<file path="config.mk">
export PLATFORM = asap7
export DESIGN_NAME = seg_approx_mult_flat
export DESIGN_NICKNAME = d
export VERILOG_FILES = /design/src/rtl/seg_approx_mult_if.sv /design/src/rtl/seg_approx_mult.sv /design/src/flat_wrapper.sv
export SDC_FILE = /design/constraint.sdc
export NUM_CORES = 1
export LEC_CHECK = 0
export ABC_CLOCK_PERIOD_IN_PS = 900
export BUFFER_PORTS_ARGS = -buffer_cell BUFx4_ASAP7_75t_R
export CAP_MARGIN = 40
export CORE_ASPECT_RATIO = 2
export CORE_MARGIN = 1
export CORE_UTILIZATION = 42
export CORNER = TC
export CTS_BUF_LIST = BUFx4_ASAP7_75t_R
export CTS_CLUSTER_DIAMETER = 15
export CTS_CLUSTER_SIZE = 28
export DETAILED_ROUTE_END_ITERATION = 10
export GPL_TIMING_DRIVEN = 0
export PLACE_DENSITY_LB_ADDON = 0.3
export SYNTH_ARGS = -nofsm -noshare
export SYNTH_HDL_FRONTEND = slang
export SYNTH_SLANG_ARGS = --single-unit
</file>
<file path="constraint.sdc">
# times in ps, capacitances in fF
create_clock -name clk -period 900 [get_ports clk]
set_input_delay 90 -clock clk [delete_from_list [all_inputs] [get_ports clk]]
set_output_delay 90 -clock clk [all_outputs]
set_load 5 [all_outputs]
</file>
<file path="src/rtl/seg_approx_mult_if.sv">
// Operand/result bundle for the dynamic-segment approximate multiplier.
// The master drives start and operands, the slave returns status and result.
interface seg_approx_mult_if #(
    parameter int W = 16
) ();
    logic           start;
    logic [W-1:0]   a;
    logic [W-1:0]   b;
    logic           busy;
    logic           done;
    logic [2*W-1:0] product;
    logic           exact;

    modport master (
        output start, a, b,
        input  busy, done, product, exact
    );

    modport slave (
        input  start, a, b,
        output busy, done, product, exact
    );
endinterface

</file>
<file path="src/rtl/seg_approx_mult.sv">
// Sequential dynamic-segment approximate multiplier (leading-one normalize, KxK multiply).
// Optional build macro SEG_ROUND_EN: forces segment LSB to 1 when lower bits were discarded.
module seg_approx_mult #(
    parameter int W = 16,
    parameter int K = 8
) (
    input  logic              clk,
    input  logic              rst,
    seg_approx_mult_if.slave  bus
);
    localparam int CW  = (W - K + 1) > 1 ? $clog2(W - K + 1) : 1;
    localparam int SHW = CW + 1;
    localparam int PW  = 2 * W;

    localparam logic [CW-1:0]  CMAX     = CW'(W - K);
    localparam logic [CW-1:0]  C_ONE    = CW'(1);
    localparam logic [SHW-1:0] SH_BASE  = SHW'(2 * (W - K));
    localparam logic [W-1:0]   ONE_W    = W'(1);
    localparam logic [W-1:0]   LOW_MASK = (ONE_W << (W - K)) - ONE_W;

    typedef enum logic [1:0] {IDLE, NORM, MULT} state_t;

    state_t         state_q, state_d;
    logic [W-1:0]   rega_q, rega_d;
    logic [W-1:0]   regb_q, regb_d;
    logic [CW-1:0]  ca_q, ca_d;
    logic [CW-1:0]  cb_q, cb_d;
    logic           busy_q, busy_d;
    logic           done_q, done_d;
    logic [PW-1:0]  product_q, product_d;
    logic           exact_q, exact_d;

    logic           norm_a, norm_b;
    logic           da, db;
    logic [K-1:0]   sega, segb;
    logic [2*K-1:0] mul;
    logic [SHW-1:0] sh;

    // Segment extraction, discard flags and the scaled KxK product.
    always_comb begin
        norm_a = rega_q[W-1] | (ca_q == CMAX);
        norm_b = regb_q[W-1] | (cb_q == CMAX);
        da     = |(rega_q & LOW_MASK);
        db     = |(regb_q & LOW_MASK);
        sega   = rega_q[W-1 -: K];
        segb   = regb_q[W-1 -: K];
`ifdef SEG_ROUND_EN
        sega[0] = sega[0] | da;
        segb[0] = segb[0] | db;
`endif
        mul = {{K{1'b0}}, sega} * {{K{1'b0}}, segb};
        sh  = SH_BASE - {1'b0, ca_q} - {1'b0, cb_q};
    end

    // Next-state and datapath sequencing.
    always_comb begin
        state_d   = state_q;
        rega_d    = rega_q;
        regb_d    = regb_q;
        ca_d      = ca_q;
        cb_d      = cb_q;
        busy_d    = busy_q;
        done_d    = 1'b0;
        product_d = product_q;
        exact_d   = exact_q;
        unique case (state_q)
            IDLE: begin
                if (bus.start) begin
                    rega_d  = bus.a;
                    regb_d  = bus.b;
                    ca_d    = '0;
                    cb_d    = '0;
                    busy_d  = 1'b1;
                    state_d = NORM;
                end
            end
            NORM: begin
                if (norm_a && norm_b) begin
                    state_d = MULT;
                end else begin
                    if (!norm_a) begin
                        rega_d = rega_q << 1;
                        ca_d   = ca_q + C_ONE;
                    end
                    if (!norm_b) begin
                        regb_d = regb_q << 1;
                        cb_d   = cb_q + C_ONE;
                    end
                end
            end
            MULT: begin
                product_d = PW'(mul) << sh;
                exact_d   = ~(da | db);
                done_d    = 1'b1;
                busy_d    = 1'b0;
                state_d   = IDLE;
            end
            default: state_d = IDLE;
        endcase
    end

    // State and datapath registers with synchronous reset.
    always_ff @(posedge clk) begin
        if (rst) begin
            state_q   <= IDLE;
            rega_q    <= '0;
            regb_q    <= '0;
            ca_q      <= '0;
            cb_q      <= '0;
            busy_q    <= 1'b0;
            done_q    <= 1'b0;
            product_q <= '0;
            exact_q   <= 1'b0;
        end else begin
            state_q   <= state_d;
            rega_q    <= rega_d;
            regb_q    <= regb_d;
            ca_q      <= ca_d;
            cb_q      <= cb_d;
            busy_q    <= busy_d;
            done_q    <= done_d;
            product_q <= product_d;
            exact_q   <= exact_d;
        end
    end

    assign bus.busy    = busy_q;
    assign bus.done    = done_q;
    assign bus.product = product_q;
    assign bus.exact   = exact_q;
endmodule

</file>
<file path="src/flat_wrapper.sv">
// flat-port wrapper written by rule: the top's interface ports become plain ports
module seg_approx_mult_flat 
#(
    parameter int W = 16,
    parameter int K = 8
)
  (clk, rst, bus_start, bus_a, bus_b, bus_busy, bus_done, bus_product, bus_exact);
  seg_approx_mult_if #(.W(W)) bus_i ();
  input  logic clk;
  input  logic rst;
  input wire logic [$bits(bus_i.start)-1:0] bus_start;
  input wire logic [$bits(bus_i.a)-1:0] bus_a;
  input wire logic [$bits(bus_i.b)-1:0] bus_b;
  output wire logic [$bits(bus_i.busy)-1:0] bus_busy;
  output wire logic [$bits(bus_i.done)-1:0] bus_done;
  output wire logic [$bits(bus_i.product)-1:0] bus_product;
  output wire logic [$bits(bus_i.exact)-1:0] bus_exact;
  assign bus_i.start = bus_start;
  assign bus_i.a = bus_a;
  assign bus_i.b = bus_b;
  assign bus_busy = bus_i.busy;
  assign bus_done = bus_i.done;
  assign bus_product = bus_i.product;
  assign bus_exact = bus_i.exact;
  seg_approx_mult #(.W(W), .K(K)) u_core (.clk(clk), .rst(rst), .bus(bus_i));
endmodule
</file>
<file path="asap7_excerpts/config.mk">
# Some lines of asap7/config.mk
# The design's config.mk overrides what is set with ?=.
export DONT_USE_CELLS          = *x1p*_ASAP7* *xp*_ASAP7*
export DONT_USE_CELLS          += SDF* ICG*
export IO_PLACER_H             ?= M4
export IO_PLACER_V             ?= M5
export PLACE_DENSITY ?= 0.60
export MIN_ROUTING_LAYER       ?= M2
export MIN_CLK_ROUTING_LAYER   ?= M4
export MAX_ROUTING_LAYER       ?= M7
</file>
<file path="asap7_excerpts/tech.lef">
# Some lines of asap7/lef/asap7_tech_1x_201209.lef
LAYER M2
  TYPE ROUTING ;
  DIRECTION HORIZONTAL ;
  WIDTH 0.018 ;
  PITCH 0.045 0.036 ;
END M2
LAYER M3
  TYPE ROUTING ;
  DIRECTION VERTICAL ;
  PITCH 0.036 ;
  WIDTH 0.018 ;
END M3
LAYER M4
  TYPE ROUTING ;
  DIRECTION HORIZONTAL ;
  PITCH 0.048 ;
  WIDTH 0.024 ;
END M4
LAYER M5
  TYPE ROUTING ;
  DIRECTION VERTICAL ;
  PITCH 0.048 ;
  WIDTH 0.024 ;
END M5
LAYER M6
  TYPE ROUTING ;
  DIRECTION HORIZONTAL ;
  PITCH 0.064 ;
  WIDTH 0.032 ;
END M6
LAYER M7
  TYPE ROUTING ;
  DIRECTION VERTICAL ;
  PITCH 0.064 ;
  WIDTH 0.032 ;
  TYPE ROUTING ;
  DIRECTION VERTICAL ;
END M7
# Some lines of asap7/lef/asap7sc7p5t_28_R_1x_220121a.lef
SITE asap7sc7p5t
  CLASS CORE ;
  SIZE 0.054 BY 0.270 ;
END asap7sc7p5t
</file>
<file path="asap7_excerpts/setRC.tcl">
# Some lines of asap7/setRC.tcl
# Resistance in kohm and capacitance in fF, per um of wire. Final timing uses extracted values instead.
set_layer_rc -layer M2 -resistance 4.62311E-02 -capacitance 1.84542E-01
set_layer_rc -layer M3 -resistance 3.63251E-02 -capacitance 1.53955E-01
set_layer_rc -layer M4 -resistance 2.03083E-02 -capacitance 1.89434E-01
set_layer_rc -layer M5 -resistance 1.93005E-02 -capacitance 1.71593E-01
set_layer_rc -layer M6 -resistance 1.18619E-02 -capacitance 1.76146E-01
set_layer_rc -layer M7 -resistance 1.25311E-02 -capacitance 1.47030E-01
set_wire_rc -signal -resistance 3.23151E-02 -capacitance 1.73323E-01
set_wire_rc -clock -resistance 5.13971E-02 -capacitance 1.44549E-01
</file>
<file path="asap7_excerpts/cells.lib">
/* An excerpt, not the whole library; the values are those that the flow read. It holds, for a
   selection of cell families, the type with the most instances after synthesis (run 1). It also
   covers part of the worst setup path after layout (run 1). Delay tables are given for some arcs of
   that path. Of an arc's conditions, only those that set its delay on the path are kept. All files
   have the units and conditions of the first. Everything else is left out. */
/* asap7/lib/NLDM/asap7sc7p5t_INVBUF_RVT_TT_nldm_220122.lib.gz */
library (asap7sc7p5t_INVBUF_RVT_TT_nldm_211120) {
  delay_model : table_lookup;
  capacitive_load_unit (1,ff);
  leakage_power_unit : "1pW";
  time_unit : "1ps";
  voltage_unit : "1V";
  nom_temperature : 25;
  nom_voltage : 0.7;
  operating_conditions (PVT_0P7V_25C) {
    process : 1;
    temperature : 25;
    voltage : 0.7;
  }
  cell (INVx1_ASAP7_75t_R) {
    area : 0.04374;
    leakage_power () {
      value : 51.1588;
    }
    pin (Y) {
      direction : output;
      function : "!A";
    }
    pin (A) {
      direction : input;
      capacitance : 0.619928;
      rise_capacitance : 0.619928;
      fall_capacitance : 0.619647;
    }
  }
}
/* asap7/lib/NLDM/asap7sc7p5t_SEQ_RVT_TT_nldm_220123.lib */
library (asap7sc7p5t_SEQ_RVT_TT_nldm_220123) {
  lu_table_template (delay_template_7x7) {
    variable_1 : input_net_transition;
    variable_2 : total_output_net_capacitance;
  }
  cell (DFFHQNx1_ASAP7_75t_R) {
    area : 0.2916;
    leakage_power () {
      value : 229.737;
    }
    pin (QN) {
      direction : output;
      function : "IQN";
      timing () {
        related_pin : "CLK";
        timing_sense : non_unate;
        timing_type : rising_edge;
        cell_fall (delay_template_7x7) {
          index_1 ("5, 10, 20, 40, 80, 160, 320");
          index_2 ("0.72, 1.44, 2.88, 5.76, 11.52, 23.04, 46.08");
          values ( \
            "45.3965, 50.6291, 58.9449, 71.3712, 92.0028, 130.155, 205.035", \
            "47.1353, 52.3665, 60.6831, 73.1098, 93.7363, 131.906, 206.78", \
            "50.4067, 55.6394, 63.9543, 76.3841, 97.0178, 135.181, 210.049", \
            "56.0443, 61.2689, 69.5821, 82.014, 102.663, 140.816, 215.688", \
            "63.7522, 69.0054, 77.3232, 89.7627, 110.403, 148.556, 223.446", \
            "74.2208, 79.4393, 87.7537, 100.194, 120.85, 159.017, 233.905", \
            "88.24, 93.4425, 101.744, 114.199, 134.848, 173.039, 247.907" \
          );
        }
      }
    }
    pin (CLK) {
      direction : input;
      capacitance : 0.474736;
      rise_capacitance : 0.474467;
      fall_capacitance : 0.474736;
    }
    pin (D) {
      direction : input;
      capacitance : 0.558822;
      rise_capacitance : 0.558822;
      fall_capacitance : 0.555706;
    }
    ff (IQN,IQNN) {
      clocked_on : "CLK";
      next_state : "!D";
    }
  }
}
/* asap7/lib/NLDM/asap7sc7p5t_SIMPLE_RVT_TT_nldm_211120.lib.gz */
library (asap7sc7p5t_SIMPLE_RVT_TT_nldm_211120) {
  lu_table_template (delay_template_7x7_x1) {
    variable_1 : input_net_transition;
    variable_2 : total_output_net_capacitance;
  }
  cell (FAx1_ASAP7_75t_R) {
    area : 0.20412;
    pin (CON) {
      direction : output;
      function : "(!A * !B) + (!A * !CI) + (!B * !CI)";
      timing () {
        related_pin : "CI";
        timing_sense : negative_unate;
        timing_type : combinational;
        when : "(A * !B)";
        cell_fall (delay_template_7x7_x1) {
          index_1 ("5, 10, 20, 40, 80, 160, 320");
          index_2 ("0.72, 1.44, 2.88, 5.76, 11.52, 23.04, 46.08");
          values ( \
            "14.1164, 18.3907, 26.7797, 43.4338, 76.6163, 142.876, 275.386", \
            "15.781, 20.0678, 28.4641, 45.1133, 78.242, 144.532, 277.067", \
            "18.8853, 23.1991, 31.6901, 48.2413, 81.5051, 147.708, 280.161", \
            "24.4416, 29.6789, 38.1638, 54.9147, 88.1026, 154.165, 286.558", \
            "31.9266, 38.7484, 50.0536, 68.5818, 101.608, 168.002, 300.428", \
            "41.321, 50.6733, 65.5858, 90.7151, 128.481, 194.464, 326.891", \
            "53.2781, 65.7191, 86.0098, 119.375, 171.071, 249.173, 382.006" \
          );
        }
      }
    }
    pin (SN) {
      direction : output;
      function : "(A * B * !CI) + (A * !B * CI) + (!A * B * CI) + (!A * !B * !CI)";
    }
    pin (A) {
      direction : input;
      capacitance : 1.82696;
      rise_capacitance : 1.82329;
      fall_capacitance : 1.82696;
    }
    pin (B) {
      direction : input;
      capacitance : 1.99671;
      rise_capacitance : 1.99586;
      fall_capacitance : 1.99671;
    }
    pin (CI) {
      direction : input;
      capacitance : 1.49446;
      rise_capacitance : 1.4923;
      fall_capacitance : 1.49446;
    }
  }
  cell (NAND2x1_ASAP7_75t_R) {
    area : 0.08748;
    leakage_power () {
      value : 91.2355;
    }
    pin (Y) {
      direction : output;
      function : "(!A) + (!B)";
    }
    pin (A) {
      direction : input;
      capacitance : 0.990183;
      rise_capacitance : 0.990183;
      fall_capacitance : 0.953971;
    }
    pin (B) {
      direction : input;
      capacitance : 0.990331;
      rise_capacitance : 0.988843;
      fall_capacitance : 0.990331;
    }
  }
  cell (NOR2x1_ASAP7_75t_R) {
    area : 0.08748;
    leakage_power () {
      value : 82.0628;
    }
    pin (Y) {
      direction : output;
      function : "(!A * !B)";
    }
    pin (A) {
      direction : input;
      capacitance : 1.00136;
      rise_capacitance : 0.963743;
      fall_capacitance : 1.00136;
    }
    pin (B) {
      direction : input;
      capacitance : 1.01718;
      rise_capacitance : 1.01718;
      fall_capacitance : 1.01471;
    }
  }
}
</file>
# Use of the excerpt's cells after synthesis (run 1)

Instances and area:

| library cell     | count | total area (um2) |
|---|---|---|
| INVx1            | 107   | 4.680 |
| DFFHQNx1         | 77    | 22.453 |
| NOR2x1           | 73    | 6.386 |
| NAND2x1          | 57    | 4.986 |
| FAx1             | 35    | 7.144 |
| other types (38) | 466   | 54.208 |
| total            | 815   | 99.858 |

# Cell delays on the worst setup path of the routed design (run 1)

Extracted parasitics: loads include the wires, and delays are computed at the effective capacitance, not at the whole load.

Kind: reg-to-reg
Launch clock arrival: 64.8 ps

Arc by arc:

| library cell | pins    | edges      | input wire delay (ps) | input slew (ps) | load (fF) | arc delay (ps) |
|---|---|---|---|---|---|---|
| DFFHQNx1     | CLK->QN | rise->fall | 0.0                   | 27.1            | 4.12      | 71.0 |
| BUFx2        | A->Y    | fall->fall | 0.4                   | 44.8            | 11.86     | 49.3 |
| OR2x2        | B->Y    | fall->fall | 1.4                   | 47.5            | 1.64      | 35.3 |
| OR3x1        | C->Y    | fall->fall | 0.1                   | 12.8            | 0.67      | 29.4 |
| INVx1        | A->Y    | fall->rise | 0.0                   | 12.2            | 2.04      | 14.7 |
| FAx1         | B->SN   | rise->fall | 0.1                   | 21.4            | 2.03      | 66.2 |
| XOR2x2       | A->Y    | fall->rise | 0.1                   | 64.1            | 1.76      | 47.5 |
| FAx1         | CI->SN  | rise->fall | 0.2                   | 14.9            | 0.70      | 39.1 |
| INVx1        | A->Y    | fall->rise | 0.1                   | 26.5            | 1.52      | 17.3 |
| FAx1         | CI->CON | rise->fall | 0.1                   | 20.2            | 0.66      | 18.6 |
| INVx1        | A->Y    | fall->rise | 0.0                   | 23.9            | 1.56      | 16.8 |
| FAx1         | CI->CON | rise->fall | 0.1                   | 19.8            | 2.25      | 27.7 |
| INVx1        | A->Y    | fall->rise | 0.5                   | 42.2            | 1.89      | 23.4 |
| FAx1         | A->CON  | rise->fall | 0.1                   | 27.6            | 2.00      | 27.9 |
| MAJx2        | C->Y    | fall->fall | 0.1                   | 39.0            | 2.04      | 38.0 |
| OA221x2      | B2->Y   | fall->fall | 0.1                   | 17.4            | 0.64      | 33.2 |
| OA22x2       | B1->Y   | fall->fall | 0.1                   | 12.9            | 2.45      | 30.5 |
| OA211x2      | B->Y    | fall->fall | 0.5                   | 16.6            | 1.05      | 37.9 |
| NOR2x1       | B->Y    | fall->rise | 0.1                   | 13.9            | 3.43      | 21.5 |
| XNOR2x2      | B->Y    | rise->fall | 0.7                   | 35.3            | 5.19      | 49.2 |
| OA211x2      | A2->Y   | fall->fall | 0.6                   | 25.9            | 0.86      | 36.2 |
| AO21x1       | A2->Y   | fall->fall | 0.1                   | 13.4            | 1.61      | 24.9 |
| AO222x2      | B2->Y   | fall->fall | 0.2                   | 16.1            | 0.61      | 42.6 |

Data arrival time: 868.9 ps
Data required time: 962.7 ps
Slack: 93.8 ps

==> results of run 1 <==
## final timing paths
check	depth (start not counted)	start	to
setup reg to reg	22	u_core.rega_q[9]	u_core.bus.product[26]
hold / removal	1	u_core.bus.product[9]	u_core.bus.product[9]
setup / recovery	22	u_core.rega_q[9]	u_core.bus.product[26]
hold reg to reg	1	u_core.bus.product[9]	u_core.bus.product[9]
## through the flow
step / setup slack, ps / util [%]
floorplan: 152.3 / -
global placement: 97.87 / 47.59
detailed placement: 92.97 / 47.59
CTS: 89.12 / 48.35
global route: 63.79 / 48.35
finish: 93.82 / 48.35
## routing by layer
metal	global-route usage [%]	wire [um]	vias to the layer above
M1	-	-	2880
M4	1.609	102	44
M5	2.103	65	0
M7	0	0	-
M2	14.84	668	4059
M6	0	0	0
M3	23.00	1358	246
## power breakdown
group / switching (uW) / leakage [uW] / internal, uW
clock network: 41.3 / 0.00187 / 23.8
registers: 4.45 / 0.0171 / 109
logic: 109 / 0.0809 / 87.0
total: 155 / 0.0999 / 220
## cell type report
class | instances | share of cell area, %
Timing Repair Buffer | 69 | 6.212
Inverter | 108 | 4.180
Clock buffer | 10 | 0.9003
Buffer | 57 | 3.756
Tap cell | 160 | 4.116
Clock inverter | 6 | 0.6817
Sequential cell | 77 | 19.81
Multi-Input combinational cell | 573 | 60.35
## sequential cells by signal, indices dropped and copies added (netlist names)
register	count
u_core.cb_q	4
u_core.bus.busy	1
u_core.bus.done	1
u_core.regb_q	16
u_core.state_q	2
u_core.bus.exact	1
u_core.bus.product	32
u_core.ca_q	4
u_core.rega_q	16
## cell families (layout without fill, tap and decap cells)
logic type / after synthesis / count (layout) / synth area share [%]
XOR/XNOR: 45 / 45 / 7.300
AND/OR/NAND/NOR: 249 / 249 / 22.49
buffers and inverters: 165 / 250 / 9.009
adder cells (fa/ha/maj): 48 / 48 / 8.863
flip-flops: 77 / 77 / 22.49
AO/OA/AOI/OAI: 231 / 231 / 29.86
## cells in the final DEF, fill, tap and decap left out, types with 23 or more instances in the layout
cell	instances
AND2x2	42
AO21x1	37
AOI211x1	30
BUFx2	50
BUFx4	79
DFFHQNx1	77
FAx1	35
INVx1	107
NAND2x1	57
NOR2x1	73
OA211x2	48
OR3x1	23
XNOR2x2	26
==> results.sh, run 1 <==
export IMPL_outcome="finished clean"
export IMPL_rsz0062_at_grt="no"
export IMPL_power_density_mw_per_mm2=3309
export IMPL_period_share_pct=89.58
export IMPL_yosysMostFrequentCell="INVx1"
export IMPL_viasPerCell=6.820
export IMPL_die_x_um=12.90
export IMPL_cts_htree_levels=3
export IMPL_grt_usage_pct=8.791
export IMPL_place_area_um2=111.6
export IMPL_dr_pass1_iters=3
export IMPL_ys_top_cells_by_area="DFFHQNx1, FAx1, NOR2x1"
export IMPL_post_cts_setup_buffer_count=0
export IMPL_synth_nets=885
export IMPL_yosysSeqAreaShare_pct=22.49
export IMPL_drc=0
export IMPL_dieArea_um2=307.2
export IMPL_timing_slew_headroom_pct=53.29
export IMPL_yosys_area_top_type="DFFHQNx1"
export IMPL_synth_top_cell_area_share_pct=22.49
export IMPL_end_kind="flip-flop"
export IMPL_start_util_pct=42.59
export IMPL_total_power_uw=375.1
export IMPL_multi_input_area_um2=68.41
export IMPL_min_path_type="flip-flop to flip-flop"
export IMPL_synthToLayoutAreaGrowth_pct=13.52
export IMPL_syn_area_um2=99.86
export IMPL_regToRegSetupSlack_ps=94
export IMPL_max_freq_mhz=1240
export IMPL_crit_chain="BUFx2 > OR2x2 > OR3x1 > INVx1 > FAx1 > XOR2x2 > FAx1 > INVx1 > FAx1 > INVx1 > FAx1 > INVx1 > FAx1 > MAJx2 > OA221x2 > OA22x2 > OA211x2 > NOR2x1 > XNOR2x2 > OA211x2 > AO21x1 > AO222x2"
export IMPL_slowest_stage="DFFHQNx1"
export IMPL_drtIter0Drc=114
export IMPL_wl_per_cell_um=2.069
export IMPL_cts_sinks=77
export IMPL_cts_root_buf="BUFx4"
export IMPL_clk_pin_slew_worst_paths_ps=28
export IMPL_min_period_ps=806.2
export IMPL_cp_num_buf_inv=5
export IMPL_ys_types=43
export IMPL_cp_required_ps=963
export IMPL_drive_above_1_share_pct=39.56
export IMPL_ctsResizeCount=0
export IMPL_critPathKind="flip-flop to flip-flop"
export IMPL_path_delay_family="adder cells"
export IMPL_fin_nets=965
export IMPL_maxCapViolCount=0
export IMPL_ys_ff_latch=77
export IMPL_grt_pass1_vias=7079
export IMPL_setup_viol=0
export IMPL_core_area_um2=234.4
export IMPL_final_hold_viol_count=0
export IMPL_cts_made_buffers=9
export IMPL_synthFlopType="DFFHQNx1"
export IMPL_fin_worst_skew_ps=5.920
export IMPL_whs_ps=52.91
export IMPL_leakagePower_uw=0.09994
export IMPL_num_antenna_cells=0
export IMPL_critPathMaxFanout=10
export IMPL_fin_cells=1060
export IMPL_gp_congestion=0.5447
export IMPL_die_h_um=23.81
export IMPL_grt_pass1_wl_um=3478
export IMPL_synth_cells=815
export IMPL_syn_area_per_cell_um2=0.1225
export IMPL_drtAntennaViolNets=0
export IMPL_cts_buffer_depth=2
export IMPL_vias=7229
export IMPL_totalWireLength_um=2193
export IMPL_synth_common_cells="INVx1, DFFHQNx1, NOR2x1"
export IMPL_clk_latency_ps=67
export IMPL_worst_pin_slew_ps=149.5
export IMPL_grt_max_degree=15
export IMPL_async_flop_share_pct=0
export IMPL_cts_hold_buf=0
export IMPL_fillCellCount=1283
export IMPL_portBuffers=69
export IMPL_slew_viol_final=0
export IMPL_tns_ps=0
export IMPL_regArea_um2=22.45
export IMPL_peakVddDrop_uv=1378
export IMPL_final_area_um2=113.4
export IMPL_rows=80
export IMPL_io_pins=70
export IMPL_crit_arrival_ps=869
export IMPL_ys_warn_count=1
export IMPL_placed_cells=1044
export IMPL_slowest_delay_ps=71
export IMPL_startpoint_type="flip-flop"
export IMPL_hpwl_um=1863
export IMPL_cpMostUsedCell="FAx1"
export IMPL_tritoncts="done"
export IMPL_gr_total_overflow=0
Note: power is estimated with default switching activity, not from simulation.
==> inputs of run 2 (changes only) <==
--- a/config.mk
+++ b/config.mk
@@ -16,7 +16,7 @@
 export CTS_CLUSTER_DIAMETER = 15
 export CTS_CLUSTER_SIZE = 28
 export DETAILED_ROUTE_END_ITERATION = 10
-export GPL_TIMING_DRIVEN = 0
+export GPL_TIMING_DRIVEN = 1
 export PLACE_DENSITY_LB_ADDON = 0.3
 export SYNTH_ARGS = -nofsm -noshare
 export SYNTH_HDL_FRONTEND = slang
==> run 2 against run 1 <==
Cell area fell by 2.9%. Final cell count fell by 4.6%. Core utilization fell by 1.4 points. Sequential power rose by 9.6%. Non-clock buffer count fell by 49. Critical path depth fell by 5. Worst hold slack got worse by 0.58 ps. Flip-flop and latch count did not move. Die area did not move. Sequential share of layout area rose by 0.60 points.
==> results.sh, run 2 (same netlist as run 1, synthesis figures left out) <==
export IMPL_grt_pass1_vias=6738
export IMPL_fin_nets=916
export IMPL_end_kind="flip-flop"
export IMPL_cts_made_buffers=9
export IMPL_min_path_type="flip-flop to flip-flop"
export IMPL_rsz0062_at_grt="no"
export IMPL_post_cts_setup_buffer_count=0
export IMPL_rows=80
export IMPL_peakVddDrop_uv=1516
export IMPL_drtIter0Drc=186
export IMPL_fin_ws_ps=101.5
export IMPL_cpMostUsedCell="FAx1"
export IMPL_worst_pin_slew_ps=189.2
export IMPL_power_frac_comb_pct=48.2
export IMPL_tns_ps=0
export IMPL_cts_buffer_depth=2
export IMPL_slowest_stage="DFFHQNx1"
export IMPL_io_pins=70
export IMPL_switchingPower_uw=150.4
export IMPL_total_power_uw=365.3
export IMPL_portBuffers=69
export IMPL_dieArea_um2=307.2
export IMPL_place_area_um2=108.2
export IMPL_final_common_cell="INVx1"
export IMPL_max_freq_mhz=1252
export IMPL_critPathKind="flip-flop to flip-flop"
export IMPL_cts_sinks=77
export IMPL_place_ws_ps=105.0
export IMPL_power_density_mw_per_mm2=3320
export IMPL_slew_viol_final=0
export IMPL_ctsResizeCount=0
export IMPL_num_antenna_cells=0
export IMPL_maxCapViolCount=0
export IMPL_clk_latency_ps=67
export IMPL_outcome="finished clean"
export IMPL_cts_root_buf="BUFx4"
export IMPL_grt_max_degree=40
export IMPL_slowest_delay_ps=115
export IMPL_utilization_pct=46.93
export IMPL_dr_pass1_iters=3
export IMPL_die_x_um=12.90
export IMPL_viasPerCell=6.830
export IMPL_largest_register_ffs=32
export IMPL_vias=6905
export IMPL_cp_required_ps=961
export IMPL_clk_pin_slew_worst_paths_ps=29
export IMPL_crit_chain="NOR2x1 > FAx1 > INVx1 > FAx1 > INVx1 > FAx1 > INVx1 > FAx1 > OA222x2 > OA21x2 > OR4x1 > OAI21x1 > XOR2x2 > OA33x2 > OA211x2 > AO21x1 > AO222x2"
export IMPL_crit_arrival_ps=859
export IMPL_grt_usage_pct=8.087
export IMPL_period_share_pct=88.72
export IMPL_grt_pass1_wl_um=3246
export IMPL_intPower_uw=214.9
export IMPL_final_hold_viol_count=0
export IMPL_seqPwrFrac_pct=34.1
export IMPL_final_area_um2=110.0
export IMPL_synthToLayoutAreaGrowth_pct=10.19
export IMPL_swShare_pct=41.16
export IMPL_gr_total_overflow=0
export IMPL_drc=0
export IMPL_regToRegSetupSlack_ps=101
export IMPL_gp_congestion=0.5398
export IMPL_hpwl_um=1626
export IMPL_core_area_um2=234.4
export IMPL_fin_worst_skew_ps=5.484
export IMPL_wl_per_cell_um=1.979
export IMPL_final_cell_mix="INVx1, BUFx4, DFFHQNx1"
export IMPL_die_h_um=23.81
export IMPL_cts_hold_buf=0
export IMPL_setup_viol=0
export IMPL_drtAntennaViolNets=0
export IMPL_start_util_pct=42.59
export IMPL_drive_above_1_share_pct=36.08
export IMPL_min_period_ps=798.5
export IMPL_totalWireLength_um=2001
export IMPL_critPathMaxFanout=15
export IMPL_tritoncts="done"
export IMPL_timing_slew_headroom_pct=40.89
export IMPL_cts_htree_levels=3
export IMPL_startpoint_type="flip-flop"
export IMPL_clkPwrFrac_pct=17.6
export IMPL_leakagePower_uw=0.09613
==> run 2: worst paths after layout <==
check | from | to | cells past startpoint
worst max-delay path | u_core.rega_q[10] | u_core.bus.product[29] | 17
worst min-delay path | u_core.bus.product[9] | u_core.bus.product[9] | 1
worst max register to register | u_core.rega_q[10] | u_core.bus.product[29] | 17
worst min register to register | u_core.bus.product[9] | u_core.bus.product[9] | 1
==> run 2: area by class of cell <==
cell class	instances	area, um2
Inverter	108	4.739
Clock buffer	10	1.021
Multi-Input combinational cell	573	68.41
Fill cell	1218	124.4
Timing Repair Buffer	77	7.975
Tap cell	160	4.666
Sequential cell	77	22.45
Clock inverter	6	0.7727
==> run 2: through the flow <==
step / hold WS [ps] / std cells
5_1_grt: 53.14 / 1011
6_report: 52.34 / 1011
4_1_cts: 52.67 / 1011
3_5_place_dp: 53.09 / 995
2_1_floorplan: 50.61 / 815
3_3_place_gp: 52.93 / 994
==> run 2: metal layers <==
layer  GRT usage [%]  part of all wire, %  routed length, um
M2             14.80                   33                668
M3             19.96                   59               1179
M4             1.426                  4.2                 85
M5             2.365                  3.3                 67
M6                 0                    0                  0
M7                 0                    0                  0
==> run 2: critical path, delay by kind of cell, from the launching register on <==
family                   cells  cell delay (ps)
AO/OA/AOI/OAI                7              231
XOR/XNOR                     1               37
adder cells (fa/ha/maj)      4              275
buffers and inverters        3               57
flip-flops                   1              115
AND/OR/NAND/NOR              2               76
==> run 2: power groups by stage <==
stage,Sequential (uW),Clock (uW),Combinational (uW)
final,125,64.4,176
after global routing,125,68.3,185
after CTS,125,65.2,177
after detailed placement,129,0,176
after global placement,129,0,175
after floorplan,117,0,169
